===== src/rtl/alu_pkg.sv =====
// Shared ALU encodings: control codes driven into the ALU, operation classes
// from the main decoder, and the funct3 values the ALU decode cares about.
package alu_pkg;

  localparam logic [3:0] ALU_AND = 4'b0000;
  localparam logic [3:0] ALU_OR  = 4'b0001;
  localparam logic [3:0] ALU_ADD = 4'b0010;
  localparam logic [3:0] ALU_SUB = 4'b0110;
  localparam logic [3:0] ALU_NOR = 4'b1100;

  typedef enum logic [1:0] {
    ALUOP_LDST   = 2'b00,
    ALUOP_BRANCH = 2'b01,
    ALUOP_RTYPE  = 2'b10,
    ALUOP_IARITH = 2'b11
  } alu_op_e;

  localparam logic [2:0] F3_ADDSUB = 3'b000;
  localparam logic [2:0] F3_OR     = 3'b110;
  localparam logic [2:0] F3_AND    = 3'b111;

endpackage


===== src/rtl/alu_control.sv =====
// Combinational translation of the decoder's ALU operation class plus funct
// fields into the 4-bit ALU control code.
module alu_control
  import alu_pkg::*;
(
  input  logic [1:0] alu_op_i,
  input  logic [2:0] funct3_i,
  input  logic       funct7b5_i,
  output logic [3:0] alu_ctrl_o
);

  always_comb begin
    alu_ctrl_o = ALU_ADD;
    case (alu_op_e'(alu_op_i))
      ALUOP_LDST:   alu_ctrl_o = ALU_ADD;
      ALUOP_BRANCH: alu_ctrl_o = ALU_SUB;
      ALUOP_RTYPE: begin
        case (funct3_i)
          F3_ADDSUB: alu_ctrl_o = funct7b5_i ? ALU_SUB : ALU_ADD;
          F3_AND:    alu_ctrl_o = ALU_AND;
          F3_OR:     alu_ctrl_o = ALU_OR;
          default:   alu_ctrl_o = ALU_ADD;
        endcase
      end
      ALUOP_IARITH: begin
        // bit 30 of an I-type is immediate data, so it never selects SUB here
        case (funct3_i)
          F3_AND:  alu_ctrl_o = ALU_AND;
          F3_OR:   alu_ctrl_o = ALU_OR;
          default: alu_ctrl_o = ALU_ADD;
        endcase
      end
      default: alu_ctrl_o = ALU_ADD;
    endcase
  end

endmodule


===== src/rtl/id_ex_operand_stage.sv =====
// ID/EX pipeline register with ALU control decode at capture and EX/MEM,
// MEM/WB operand forwarding resolved combinationally in the EX cycle.
module id_ex_operand_stage
  import alu_pkg::*;
#(
  parameter int unsigned DATA_W = 64,
  parameter int unsigned REG_AW = 5
) (
  input  logic              clk,
  input  logic              reset,
  input  logic              stall_i,
  input  logic              flush_i,
  input  logic              id_valid_i,
  input  logic [DATA_W-1:0] id_rs1_data_i,
  input  logic [DATA_W-1:0] id_rs2_data_i,
  input  logic [DATA_W-1:0] id_imm_i,
  input  logic [REG_AW-1:0] id_rs1_i,
  input  logic [REG_AW-1:0] id_rs2_i,
  input  logic [REG_AW-1:0] id_rd_i,
  input  logic [1:0]        id_alu_op_i,
  input  logic [2:0]        id_funct3_i,
  input  logic              id_funct7b5_i,
  input  logic              id_alu_src_i,
  input  logic              id_regwrite_i,
  input  logic              id_memread_i,
  input  logic              id_memwrite_i,
  input  logic              id_memtoreg_i,
  input  logic              id_branch_i,
  input  logic              exmem_regwrite_i,
  input  logic [REG_AW-1:0] exmem_rd_i,
  input  logic [DATA_W-1:0] exmem_result_i,
  input  logic              memwb_regwrite_i,
  input  logic [REG_AW-1:0] memwb_rd_i,
  input  logic [DATA_W-1:0] memwb_data_i,
  output logic              valid_o,
  output logic [DATA_W-1:0] a_o,
  output logic [DATA_W-1:0] b_o,
  output logic [3:0]        alu_ctrl_o,
  output logic [DATA_W-1:0] store_data_o,
  output logic [REG_AW-1:0] rd_o,
  output logic              regwrite_o,
  output logic              memread_o,
  output logic              memwrite_o,
  output logic              memtoreg_o,
  output logic              branch_o
);

  logic [3:0]        id_alu_ctrl;

  logic              valid_q,    valid_d;
  logic [DATA_W-1:0] rs1_data_q, rs1_data_d;
  logic [DATA_W-1:0] rs2_data_q, rs2_data_d;
  logic [DATA_W-1:0] imm_q,      imm_d;
  logic [REG_AW-1:0] rs1_q,      rs1_d;
  logic [REG_AW-1:0] rs2_q,      rs2_d;
  logic [REG_AW-1:0] rd_q,       rd_d;
  logic [3:0]        alu_ctrl_q, alu_ctrl_d;
  logic              alu_src_q,  alu_src_d;
  logic              regwrite_q, regwrite_d;
  logic              memread_q,  memread_d;
  logic              memwrite_q, memwrite_d;
  logic              memtoreg_q, memtoreg_d;
  logic              branch_q,   branch_d;

  logic [DATA_W-1:0] rs1_fwd;
  logic [DATA_W-1:0] rs2_fwd;

  alu_control u_alu_control (
    .alu_op_i   (id_alu_op_i),
    .funct3_i   (id_funct3_i),
    .funct7b5_i (id_funct7b5_i),
    .alu_ctrl_o (id_alu_ctrl)
  );

  always_comb begin
    valid_d    = valid_q;
    rs1_data_d = rs1_data_q;
    rs2_data_d = rs2_data_q;
    imm_d      = imm_q;
    rs1_d      = rs1_q;
    rs2_d      = rs2_q;
    rd_d       = rd_q;
    alu_ctrl_d = alu_ctrl_q;
    alu_src_d  = alu_src_q;
    regwrite_d = regwrite_q;
    memread_d  = memread_q;
    memwrite_d = memwrite_q;
    memtoreg_d = memtoreg_q;
    branch_d   = branch_q;
    // flush outranks stall, so a stalled bubble request still empties the stage
    if (flush_i) begin
      valid_d    = 1'b0;
      rs1_data_d = '0;
      rs2_data_d = '0;
      imm_d      = '0;
      rs1_d      = '0;
      rs2_d      = '0;
      rd_d       = '0;
      alu_ctrl_d = '0;
      alu_src_d  = 1'b0;
      regwrite_d = 1'b0;
      memread_d  = 1'b0;
      memwrite_d = 1'b0;
      memtoreg_d = 1'b0;
      branch_d   = 1'b0;
    end else if (!stall_i) begin
      valid_d    = id_valid_i;
      rs1_data_d = id_rs1_data_i;
      rs2_data_d = id_rs2_data_i;
      imm_d      = id_imm_i;
      rs1_d      = id_rs1_i;
      rs2_d      = id_rs2_i;
      rd_d       = id_rd_i;
      alu_ctrl_d = id_alu_ctrl;
      alu_src_d  = id_alu_src_i  & id_valid_i;
      regwrite_d = id_regwrite_i & id_valid_i;
      memread_d  = id_memread_i  & id_valid_i;
      memwrite_d = id_memwrite_i & id_valid_i;
      memtoreg_d = id_memtoreg_i & id_valid_i;
      branch_d   = id_branch_i   & id_valid_i;
    end
  end

  always_ff @(posedge clk) begin
    if (reset) begin
      valid_q    <= 1'b0;
      rs1_data_q <= '0;
      rs2_data_q <= '0;
      imm_q      <= '0;
      rs1_q      <= '0;
      rs2_q      <= '0;
      rd_q       <= '0;
      alu_ctrl_q <= '0;
      alu_src_q  <= 1'b0;
      regwrite_q <= 1'b0;
      memread_q  <= 1'b0;
      memwrite_q <= 1'b0;
      memtoreg_q <= 1'b0;
      branch_q   <= 1'b0;
    end else begin
      valid_q    <= valid_d;
      rs1_data_q <= rs1_data_d;
      rs2_data_q <= rs2_data_d;
      imm_q      <= imm_d;
      rs1_q      <= rs1_d;
      rs2_q      <= rs2_d;
      rd_q       <= rd_d;
      alu_ctrl_q <= alu_ctrl_d;
      alu_src_q  <= alu_src_d;
      regwrite_q <= regwrite_d;
      memread_q  <= memread_d;
      memwrite_q <= memwrite_d;
      memtoreg_q <= memtoreg_d;
      branch_q   <= branch_d;
    end
  end

  // Older producer (MEM/WB) only applies when the younger one does not match.
  function automatic logic [DATA_W-1:0] fwd_sel(input logic [REG_AW-1:0] rs,
                                               input logic [DATA_W-1:0] rf);
    logic [DATA_W-1:0] v;
    v = rf;
    if (rs != '0) begin
      if (exmem_regwrite_i && (exmem_rd_i == rs))      v = exmem_result_i;
      else if (memwb_regwrite_i && (memwb_rd_i == rs)) v = memwb_data_i;
    end
    return v;
  endfunction

  always_comb begin
    rs1_fwd = fwd_sel(rs1_q, rs1_data_q);
    rs2_fwd = fwd_sel(rs2_q, rs2_data_q);
  end

  assign valid_o      = valid_q;
  assign a_o          = rs1_fwd;
  assign b_o          = alu_src_q ? imm_q : rs2_fwd;
  assign store_data_o = rs2_fwd;
  assign alu_ctrl_o   = alu_ctrl_q;
  assign rd_o         = rd_q;
  assign regwrite_o   = regwrite_q;
  assign memread_o    = memread_q;
  assign memwrite_o   = memwrite_q;
  assign memtoreg_o   = memtoreg_q;
  assign branch_o     = branch_q;

endmodule


===== config.mk =====
export PLATFORM = asap7
export DESIGN_NAME = id_ex_operand_stage
export DESIGN_NICKNAME = d
export VERILOG_FILES = /design/src/rtl/alu_pkg.sv /design/src/rtl/alu_control.sv /design/src/rtl/id_ex_operand_stage.sv
export SDC_FILE = /design/constraint.sdc
export NUM_CORES = 1
export LEC_CHECK = 0
export ABC_AREA = 1
export BUFFER_PORTS_ARGS = -buffer_cell BUFx2_ASAP7_75t_R
export CORE_MARGIN = 1.5
export CORE_UTILIZATION = 37
export CORNER = BC
export CTS_CLUSTER_DIAMETER = 15
export CTS_CLUSTER_SIZE = 20
export DETAILED_ROUTE_END_ITERATION = 16
export GPL_TIMING_DRIVEN = 0
export PLACE_DENSITY = 0.63
export SETUP_SLACK_MARGIN = 15.0
export SYNTH_ARGS = -nofsm -noshare
export SYNTH_HDL_FRONTEND = slang
export SYNTH_HIERARCHICAL = 1
export SYNTH_MINIMUM_KEEP_SIZE = 0
export SYNTH_SLANG_ARGS = --single-unit

===== constraint.sdc =====
# times in ps, capacitances in fF
create_clock -name clk -period 200 [get_ports clk]
set_input_delay 10 -clock clk [delete_from_list [all_inputs] [get_ports clk]]
set_output_delay 10 -clock clk [all_outputs]
set_load 3 [all_outputs]

Yosys cells after proc, flatten, opt, wreduce, memory -nomap -nowiden
Cells that the tools add are included.
{ "op_classes": {"n_div": 0, "eq_ne": 9, "mux": 11, "n_lt_le_gt_ge": 0, "bitwise": 6, "add_sub_neg": 0, "n_reduce_logical": 9, "n_mul": 0, "shifts": 0} }
{ "op_table": {"columns": ["cell", "count"], "rows": [
  ["$mux 64", 7],
  ["$eq 5x5->1", 4],
  ["$pmux 4 s4", 1],
  ["$pmux 4 s3", 1],
  ["$reduce_bool 5->1", 2],
  ["$and 1x1->1", 6],
  ["$eq 3x3->1 const B", 2],
  ["$eq 2x2->1 const B", 2],
  ["$logic_and 1x1->1", 4],
  ["$pmux 2 s2", 1],
  ["$logic_not 3->1", 1],
  ["$mux 3", 1],
  ["$eq 2x1->1 const B", 1],
  ["$logic_not 2->1", 1],
  ["$reduce_or 2->1", 1]
]} }
{ "totals": {"mem_bits_ro": 0, "regBits": 218, "in_bits": 364, "latchBits": 0, "wordCells": 49, "n_memories": 0, "output_inout_bits": 207, "mem_bits_rw": 0} }

Depth between registers and ports, before layout
Gate-level depths: netlist of the first run.
{ "depth": {"word_depth": 6, "depth_mapped": 10, "mapped_depth_nobuf": 8} }

By module
Netlist of the first run, hierarchy kept.
{ "modules_own_cells": {"columns": ["mod", "cells_per_inst", "n_inst", "area_per_inst_um2"], "rows": [
  ["id_ex_operand_stage", 1647, 1, 202.020],
  ["alu_control", 12, 1, 1.225]
]} }

Least setup slack after synthesis of the first run
No wires, ideal clock.
{ "synth_timing": {"kind": "register to output", "start": "register rs2_q[1]", "end": "output b_o[10]", "required_ps": 190.0, "stages_incl_launch_ff": 11, "arrival_ps": 187.8, "slack_ps": 2.2, "cell_sequence": "DFFHQNx1 > XOR2x2 > NAND2x1 > NOR2x1 > NAND2x1 > BUFx4f > BUFx6f > OAI21x1 > NAND2x1 > NAND2x1 > AOI21x1"} }
{ "synth_via": {"elab_chain_len": 6} }
{ "synth_rtl": {"columns": ["item", "line", "rtl"], "rows": [
  ["start: declaration", "id_ex_operand_stage.sv:55", "logic [REG_AW-1:0] rs2_q, rs2_d;"],
  ["start signal: assignment", "id_ex_operand_stage.sv:146", "rs2_q <= rs2_d;"],
  ["$eq 5x5->1", "id_ex_operand_stage.sv:165", "else if (memwb_regwrite_i && (memwb_rd_i == rs)) v = memwb_data_i;"],
  ["$logic_and 1x1->1", "id_ex_operand_stage.sv:165", null],
  ["$mux 64", "id_ex_operand_stage.sv:165", null],
  ["$mux 64", "id_ex_operand_stage.sv:164", "if (exmem_regwrite_i && (exmem_rd_i == rs)) v = exmem_result_i;"],
  ["$mux 64 (*)", "id_ex_operand_stage.sv:163", "if (rs != '0) begin"],
  ["$mux 64 (*)", "id_ex_operand_stage.sv:177", "assign b_o = alu_src_q ? imm_q : rs2_fwd;"],
  ["end: declaration", "id_ex_operand_stage.sv:37", "output logic [DATA_W-1:0] b_o,"]
]} }
Mark *: on every way between the ends. The rest lies on a longest branch, timed or not.

Worst setup path in the final report of the first run
{ "layout_timing": {"start": "register rs2_q[3]", "end": "output b_o[60]"} }
The elaborated chain is that of the path after synthesis.

==> results of run 1 <==
[cell type report]
| type | instances | area, um^2 |
|---|---|---|
| Sequential cell | 218 | 63.7 |
| Buffer | 155 | 17.4 |
| Inverter | 151 | 6.65 |
| Clock buffer | 17 | 4.52 |
| Timing Repair Buffer | 1358 | 103 |
| Tap cell | 172 | 5.02 |
| Tie cell | 1 | 0.0437 |
| Multi-Input combinational cell | 1135 | 121 |
| Fill cell | 2866 | 221 |
[layer usage]
metal,vias up,wire [um],track usage
M7,-,0,0
M6,0,2,0
M5,2,583,0.0539
M4,429,1040,0.0532
M3,1669,3800,0.254
M2,11500,2850,0.284
M1,8314,-,-
[placed cells by master (no fill, tap or decap), types with 2 or more instances in the layout]
cell and n:
AND2x2 73, AND3x1 5, AO22x1 6, AOI21x1 128
AOI22x1 64, BUFx10 2, BUFx12f 20, BUFx16f 12
BUFx2 1267, BUFx3 178, BUFx4f 12, BUFx6f 36
BUFx8 3, DFFHQNx1 210, DFFHQNx2 8, INVx1 149
NAND2x1 385, NAND2x2 24, NAND3x1 3, NOR2x1 8
OA211x2 202, OA21x2 83, OAI21x1 130, XOR2x2 20
[power by group through the flow]
stage / logic (uW) / clock network [uW] / registers [uW]
finish: 1590 / 1240 / 1790
global route: 1640 / 1290 / 1790
CTS: 1450 / 1240 / 1790
detailed placement: 1200 / 0 / 1830
global placement: 1190 / 0 / 1830
floorplan: 790 / 0 / 1830
[what timing repair did]
action	CTS	global route
hold endpoints to repair	218	140
setup endpoints to repair	192	192
resized for setup	230	55
pin swaps	18	21
setup buffers	23	2
hold buffers	492	260
gates cloned	12	1
[worst max-delay path: cells and delay by family (launching register included)]
family	cells	cell delay, ps
AOI/OAI and AO/OA	2	22
DFF	1	51
buffers and inverters	4	69
and+or+nand+nor	4	43
xor gates and xnor gates	1	27
[logic make-up after synthesis]
family / Yosys count / synth area share
compound gates: 613 / 0.355
simple gates: 501 / 0.219
buf+inv: 306 / 0.0968
flops: 218 / 0.313
xor+xnor: 20 / 0.0158
other cells: 1 / 0.000215
[state kept, by name, summed over array words and instances (netlist names), 4 cells and up]
| name | count |
|---|---|
| rd_o | 5 |
| imm_q | 64 |
| rs1_data_q | 64 |
| rs2_data_q | 64 |
| rs2_q | 5 |
| alu_ctrl_o | 4 |
| rs1_q | 5 |
[worst max-delay path by stage]
stage | end | slack [ps] | from
2_1_floorplan | b_o[10] | 6 | rs2_q[4]
3_3_place_gp | a_o[27] | -43 | rs1_q[4]
3_5_place_dp | a_o[27] | -44 | rs1_q[4]
4_1_cts | b_o[16] | -98 | rs2_q[0]
5_1_grt | b_o[52] | -111 | rs2_q[0]
6_report | b_o[60] | -99 | rs2_q[3]
[stage by stage]
step	cells	area, um^2	setup TNS [ps]	hold WS (ps)
5_1_grt	3207	321	-18976	-2.23
2_1_floorplan	1659	204	0	20.7
3_3_place_gp	2400	251	-6278	32.1
6_report	3207	321	-16664	0.821
3_5_place_dp	2400	251	-6401	32.2
4_1_cts	2944	301	-17392	-36.6
==> impl_metrics.tcl, run 1 <==
set metrics [dict create \
    yosys-top-cells-area "DFFHQNx1 (31%), NAND2x1 (17%), OA211x2 (12%)" \
    synthesis.nets 2023 \
    rsz0062_at_grt "yes" \
    die-area_um2 699 \
    fin_crit_sh 1.49 \
    drcViolationCount 0 \
    viasPerCell 6.84 \
    hold_viol_final 0 \
    cpMostUsedCell "NAND2x1" \
    synthFlopType "DFFHQNx1" \
    tritoncts "done" \
    r2r_end "alu_src_q" \
    h-tree-depth 1 \
    port_buffers 569 \
    setup_slack_ps -99.0 \
    clock_power_share 0.268 \
    holdPathEnd "imm_q[7]" \
    syn_area_um2 203 \
    grt_max_degree 21 \
    p_sw_uw 1410 \
    layout.nets 3398 \
    final_antenna_net_count 0 \
    worstPathCellList "XOR2x2 -> INVx1 -> NOR2x1 -> NAND2x1 -> BUFx10 -> BUFx12f -> OAI21x1 -> NAND2x1 -> NAND2x2 -> AOI21x1 -> BUFx3" \
    fin_crit_ps 299 \
    worst_ep_required_time_ps 190 \
    dp_hpwl_mm 6.05 \
    wirelength_mm 8.27 \
    crit_fanout 10 \
    setup_viol 192 \
    die_w_um 26.4 \
    slew_headroom 0.801 \
    cp-end-kind "output port" \
    area_growth_syn_to_layout_pct 58.2 \
    yosysMostFrequentCell "NAND2x1" \
    setup.worst_path.start_class "register" \
    first_global_vias 19600 \
    slew_violations 0 \
    async_reset_ff_frac 0 \
    num_vias 22000 \
    synth.largest_area_cell "DFFHQNx1" \
    grt_use_total 0.132 \
    p_leak_uw 0.224 \
    p_int_uw 3200 \
    start_util 0.374 \
    gr-total-overflow 0 \
    finalPower_uw 4610 \
    cellPowerDensity_nw_per_um2 14300 \
    seq_area_frac_synth 0.313 \
    status "finished with violations" \
    gp_congestion 0.604 \
    fin_skew_ps 0 \
    ioPinCount 571 \
    yosysTopAreaCellShare 0.313 \
    worst_ep_arrival_time_ps 289 \
    numCtsBuffers 14 \
    criticalPathCategory "register to output port" \
    max_freq_mhz 3340 \
    peakVddDrop_mv 7.29 \
    yosys_register_bits 218 \
    diodes 0 \
    drive_above_1_share 0.641 \
    syn_inst 1659 \
    post-place-ws_ps -44.4 \
    rows 86 \
    seqPwrFrac 0.387 \
    clock_latency_ps 61 \
    routedWlPerCell_um 2.58 \
    cts_buffer_depth 3 \
    synth_commonest_cells "NAND2x1 (406), DFFHQNx1 (218), OA211x2 (202)" \
    critPathSlowestCell "DFFHQNx2" \
    rr_worst_depth 5 \
    drv_cap 0 \
    path_clk_slew_ps 17 \
    violations "setup timing" \
    min_path_cells 5 \
    finish.utilization 0.592 \
    grt_pass1_wl_mm 11.4 \
    synth_cell_types 24 \
    swShare 0.306 \
    hold_path.class "input port to register" \
    root_buffer "BUFx8" \
    slowest_delay_ps 51 \
    cts.sinks 218 \
    first_pass_iters 4 \
    core_area_um2 543 \
    rrSetupSlack_ps 49 \
    tightest_slew_ps 63.7 \
    drtIter0Drc 291 \
    ys_warn_count 33 \
    r2r_start "alu_src_q" \
    die_y_um 26.4 \
    avgSynthCellArea_um2 0.123 \
    p_comb_frac 0.344 \
    worstHoldStart "id_imm_i[7]" \
]
No activity file was read; power rests on OpenSTA's default activity.
==> run 2, diff against run 1 <==
--- a/config.mk
+++ b/config.mk
@@ -5,7 +5,7 @@
 export SDC_FILE = /design/constraint.sdc
 export NUM_CORES = 1
 export LEC_CHECK = 0
-export ABC_AREA = 1
+export ABC_AREA = 0
 export BUFFER_PORTS_ARGS = -buffer_cell BUFx2_ASAP7_75t_R
 export CORE_MARGIN = 1.5
 export CORE_UTILIZATION = 37
==> impl_metrics.tcl, run 2 <==
set metrics [dict create \
    status "finished with violations" \
    violations "setup timing" \
    worstPathCellList "XOR2x2 -> AND5x2 -> AOI211x1 -> BUFx3 -> BUFx6f -> AO32x1 -> AO22x2 -> BUFx6f" \
    root_buffer "BUFx8" \
    diodes 0 \
    post-place-ws_ps -89.5 \
    fin_setup_tns_ps -20521 \
    setup.worst_path.start_class "register" \
    worst_ep_required_time_ps 190 \
    crit_family "compound AO/OA/AOI/OAI gates" \
    layout.nets 3055 \
    area_growth_syn_to_layout_pct 54.4 \
    fin_skew_ps 0 \
    drt-m2-wl_mm 2.81 \
    hold_viol_final 0 \
    start_util 0.375 \
    syn_inst 1612 \
    cts.sinks 218 \
    first_global_vias 19900 \
    async_reset_ff_frac 0 \
    viasPerCell 7.58 \
    grt_max_degree 22 \
    cts_buffer_depth 3 \
    slew_headroom 0.829 \
    rows 84 \
    multi_input_area_um2 111 \
    slowest_delay_ps 50 \
    synthFlopType "DFFHQNx1" \
    synthesis.nets 1976 \
    fill_cells 2652 \
    top_regs "imm_q: 64 flops, rs1_data_q: 64 flops, rs2_data_q: 64 flops" \
    num_vias 21700 \
    die_y_um 25.9 \
    dp_cells 2349 \
    critical_path.n_buffers_inverters 3 \
    swShare 0.286 \
    yosysTopAreaCellShare 0.326 \
    yosys_register_bits 218 \
    layout_commonest_cell "BUFx2" \
    syn_area_um2 195 \
    grt_pass1_wl_mm 11.9 \
    dp_hpwl_mm 6.42 \
    tritoncts "done" \
    clock_power_share 0.280 \
    yosysMostFrequentCell "DFFHQNx1" \
    setup_viol 192 \
    fin_crit_ps 316 \
    layout_common_cells "BUFx2 (1008), INVx1 (215), DFFHQNx1 (213), OA211x2 (210), OR2x2 (202)" \
    hold_path.class "input port to register" \
    avgSynthCellArea_um2 0.121 \
    seqPwrFrac 0.395 \
    seq_area_frac_synth 0.326 \
    worst_ep_arrival_time_ps 306 \
    ys_warn_count 33 \
    tightest_slew_ps 54.7 \
    die_w_um 25.9 \
    final_antenna_net_count 0 \
    drive_above_1_share 0.730 \
    port_buffers 569 \
    drtIter0Drc 375 \
    p_comb_frac 0.325 \
    fin_cells 2860 \
    drcViolationCount 0 \
    crit_fanout 7 \
    h-tree-depth 1 \
    cp-end-kind "output port" \
    slew_violations 0 \
    synth_commonest_cells "DFFHQNx1 (218), INVx1 (215), OA211x2 (210)" \
    max_freq_mhz 3170 \
    gr-total-overflow 0 \
    first_pass_iters 4 \
    cpMostUsedCell "BUFx6f" \
    synth_cell_types 29 \
    grt_use_total 0.144 \
    criticalPathCategory "register to output port" \
    m4_length_mm 1.23 \
    die-area_um2 673 \
    core_area_um2 519 \
    yosys-top-cells-area "DFFHQNx1 (33%), OA211x2 (13%), OR2x2 (9.1%)" \
    peakVddDrop_mv 6.98 \
    setup_slack_ps -116 \
    path_clk_slew_ps 14 \
    gp_congestion 0.611 \
    p_sw_uw 1260 \
    cellPowerDensity_nw_per_um2 14700 \
    p_int_uw 3150 \
    drv_cap 0 \
    fin_crit_sh 1.58 \
    numCtsBuffers 14 \
    clock_latency_ps 63 \
    rsz0062_at_grt "yes" \
    wirelength_mm 8.56 \
    seq_area_um2 63.6 \
    p_leak_uw 0.228 \
    ioPinCount 571 \
    dr_wl_m3_mm 3.88 \
    synth.largest_area_cell "DFFHQNx1" \
    critPathSlowestCell "DFFHQNx2" \
    routedWlPerCell_um 2.99 \
]
## run 2: changes by cell type after synthesis, moves of 122 or more
cell,change
AND3x1,+124
OAI21x1,-128
OR2x2,+202
NAND2x1,-390
AO22x1,+122
AOI21x1,-127
## run 2: worst reg2reg max path, stage by stage, from the launching register on
cell and delay [ps]:
DFFHQNx1 40, INVx1 11, BUFx2 32, AO22x1 27
BUFx2 13, AND2x2 13
## run 2: power groups by stage
stage	combinational, uW	clock (uW)	sequential (uW)
3_3_place_gp	1090	0	1800
4_1_cts	1390	1240	1750
2_1_floorplan	700	0	1800
3_5_place_dp	1090	0	1800
6_report	1430	1240	1750
5_1_grt	1480	1290	1750
## run 2: final cells by class
class / instances / share of cell area
Multi-Input combinational cell: 1000 / 0.368
Timing Repair Buffer: 1062 / 0.301
Sequential cell: 218 / 0.212
Buffer: 179 / 0.0562
Inverter: 215 / 0.0313
Tap cell: 168 / 0.0163
Clock buffer: 17 / 0.0152
Tie cell: 1 / 0.000145
## run 2: layer usage
layer  up-vias  track usage  part of all wire
M1        7966            -                 -
M2       11400        0.292              0.33
M4         459       0.0682              0.14
M5          12       0.0580             0.074
M6           6            0                 0
M3        1878        0.287              0.45
M7           -            0           0.00023
## run 2: path summary, 6_finish.rpt
kind | from | cells after the start | end | slack (ps)
hold reg to reg | rs1_data_q[58] | 2 | rs1_data_q[58] | 52
hold / removal | id_rs2_i[3] | 5 | rs2_q[3] | 4
setup / recovery | rs1_q[1] | 8 | a_o[53] | -116
setup reg to reg | alu_src_q | 5 | alu_src_q | 57
## run 2: cells by family (layout without fill, tap and decap cells)
group                  Yosys count  after routing  share of synthesized area
AO/OA/AOI/OAI                  546            546                      0.348
AND/OR/NAND/NOR                440            441                      0.199
buffers and inverters          394           1473                      0.116
flip-flops                     218            218                      0.326
XOR/XNOR                        13             13                     0.0107
other                            1              1                   0.000225
## run 2: repair_timing
action                     4_1_cts  5_1_grt
pin swaps                       19       13
setup endpoints to repair      192      192
hold endpoints to repair       217        0
resized for setup              284      111
gates cloned                    12        3
setup buffers                   17        1
hold buffers                   461        0
## run 2: through the flow
| step | utilization | instance area, um^2 | total power (uW) | hold WS (ps) |
|---|---|---|---|---|
| 2_1_floorplan | - | 199 | 2500 | 20.7 |
| 3_3_place_gp | 0.472 | 245 | 2890 | 32.3 |
| 3_5_place_dp | 0.472 | 245 | 2890 | 32.2 |
| 4_1_cts | 0.570 | 296 | 4380 | 0.00570 |
| 5_1_grt | 0.579 | 301 | 4510 | 0.525 |
| 6_report | 0.579 | 301 | 4420 | 3.50 |
==> run 3, diff against run 2 <==
--- a/config.mk
+++ b/config.mk
@@ -15,6 +15,7 @@
 export DETAILED_ROUTE_END_ITERATION = 16
 export GPL_TIMING_DRIVEN = 0
 export PLACE_DENSITY = 0.63
+export RECOVER_POWER = 100
 export SETUP_SLACK_MARGIN = 15.0
 export SYNTH_ARGS = -nofsm -noshare
 export SYNTH_HDL_FRONTEND = slang
==> impl_metrics.tcl, run 3 (synthesized netlist as in run 2, its figures left out) <==
set metrics [dict create \
    p_leak_uw 0.228 \
    violations "setup timing" \
    clock_latency_ps 63 \
    gr-total-overflow 0 \
    fin_crit_ps 315 \
    max_freq_mhz 3170 \
    rows 84 \
    drive_above_1_share 0.730 \
    cp-end-kind "output port" \
    drcViolationCount 0 \
    grt_pass1_wl_mm 11.9 \
    min_path_cells 5 \
    hold_viol_final 0 \
    rsz0062_at_grt "yes" \
    crit_fanout 7 \
    path_clk_slew_ps 14 \
    cts.sinks 218 \
    postLayoutCellArea_um2 301 \
    peakVddDrop_mv 6.98 \
    top_regs "imm_q: 64 flops, rs1_data_q: 64 flops, rs2_data_q: 64 flops" \
    layout_commonest_cell "BUFx2" \
    tightest_slew_ps 55.1 \
    first_global_vias 19900 \
    num_vias 21700 \
    hold_path.class "input port to register" \
    ioPinCount 571 \
    r2r_end "alu_src_q" \
    holdPathEnd "rs2_q[2]" \
    worst_ep_required_time_ps 190 \
    die-area_um2 673 \
    rrSetupSlack_ps 57 \
    grt_use_total 0.144 \
    slew_violations 0 \
    first_pass_iters 4 \
    start_util 0.375 \
    gp_congestion 0.611 \
    status "finished with violations" \
    drv_cap 0 \
    die_w_um 25.9 \
    setup.worst_path.start_class "register" \
    h-tree-depth 1 \
    diodes 0 \
    core_area_um2 519 \
    final_antenna_net_count 0 \
    numCtsBuffers 14 \
    finalPower_uw 4420 \
    dp_cells 2349 \
    layout.nets 3055 \
    viasPerCell 7.58 \
    setup_viol 192 \
    worstHoldStart "id_rs2_i[2]" \
    cts_buffer_depth 3 \
    post-place-ws_ps -89.5 \
    fin_crit_sh 1.58 \
    setup_slack_ps -115 \
    tritoncts "done" \
    worst_ep_arrival_time_ps 305 \
    criticalPathCategory "register to output port" \
    dp_hpwl_mm 6.42 \
    wirelength_mm 8.56 \
    root_buffer "BUFx8" \
    rr_worst_depth 5 \
    drtIter0Drc 365 \
    cellPowerDensity_nw_per_um2 14700 \
    fin_setup_tns_ps -20437 \
    routedWlPerCell_um 2.99 \
    layout_common_cells "BUFx2 (1012), INVx1 (215), DFFHQNx1 (214), OA211x2 (210), OR2x2 (202)" \
    area_growth_syn_to_layout_pct 54.4 \
    place_area_um2 245 \
    die_y_um 25.9 \
    port_buffers 569 \
    r2r_start "alu_src_q" \
    fin_skew_ps 0 \
    slew_headroom 0.828 \
    fin_cells 2860 \
    grt_max_degree 22 \
]
run 3: area by class of cell:
type	count	area, um^2
well taps	168	4.90
tie cells	1	0.0437
multi-input cells	1000	111
repair buffers	1062	90.6
fillers	2652	218
plain buffers	179	16.9
flip-flops and latches	218	63.6
clock buffers	17	4.56
inverters	215	9.40
run 3: worst max-delay path by stage:
stage,startpoint,endpoint,cells past startpoint
after floorplan,rs1_q[1],a_o[13],6
after global placement,rs1_q[1],a_o[53],7
after detailed placement,rs1_q[1],a_o[53],7
after CTS,rs1_q[1],a_o[53],8
after global routing,rs2_q[1],b_o[26],9
final,rs1_q[1],a_o[53],8
run 3: repair_timing:
action	CTS	global route
cloned	12	3
hold endpoints to repair	217	0
hold buffers	461	0
setup buffers	17	1
endpoints found under the setup margin	192	192
resized for setup	284	111
pin swaps	19	13
run 3: worst max-delay path, cell delays in order (launching register included):
cell and delay (ps):
DFFHQNx2 50, XOR2x2 28, AND5x2 30, AOI211x1 19
BUFx3 25, BUFx6f 20, AO32x1 27, AO22x2 22
BUFx6f 13
run 3: report_power, final:
part | total, uW | internal, uW | switching [uW]
clock | 1240 | 633 | 604
sequential | 1750 | 1720 | 23.4
combinational | 1430 | 797 | 637
total | 4420 | 3150 | 1260
run 3: stage by stage:
| stage | utilization | hold slack (ps) |
|---|---|---|
| 2_1_floorplan | - | 20.7 |
| 3_3_place_gp | 0.472 | 32.3 |
| 3_5_place_dp | 0.472 | 32.2 |
| 4_1_cts | 0.570 | 0.00570 |
| 5_1_grt | 0.579 | -0.562 |
| 6_report | 0.579 | 2.47 |
run 3: per-layer routing:
metal | global-route usage | wire, um | vias up
M7 | 0 | 2 | -
M6 | 0 | 0 | 6
M5 | 0.0580 | 626 | 10
M4 | 0.0682 | 1210 | 468
M3 | 0.287 | 3890 | 1880
M2 | 0.292 | 2830 | 11400
M1 | - | - | 7966
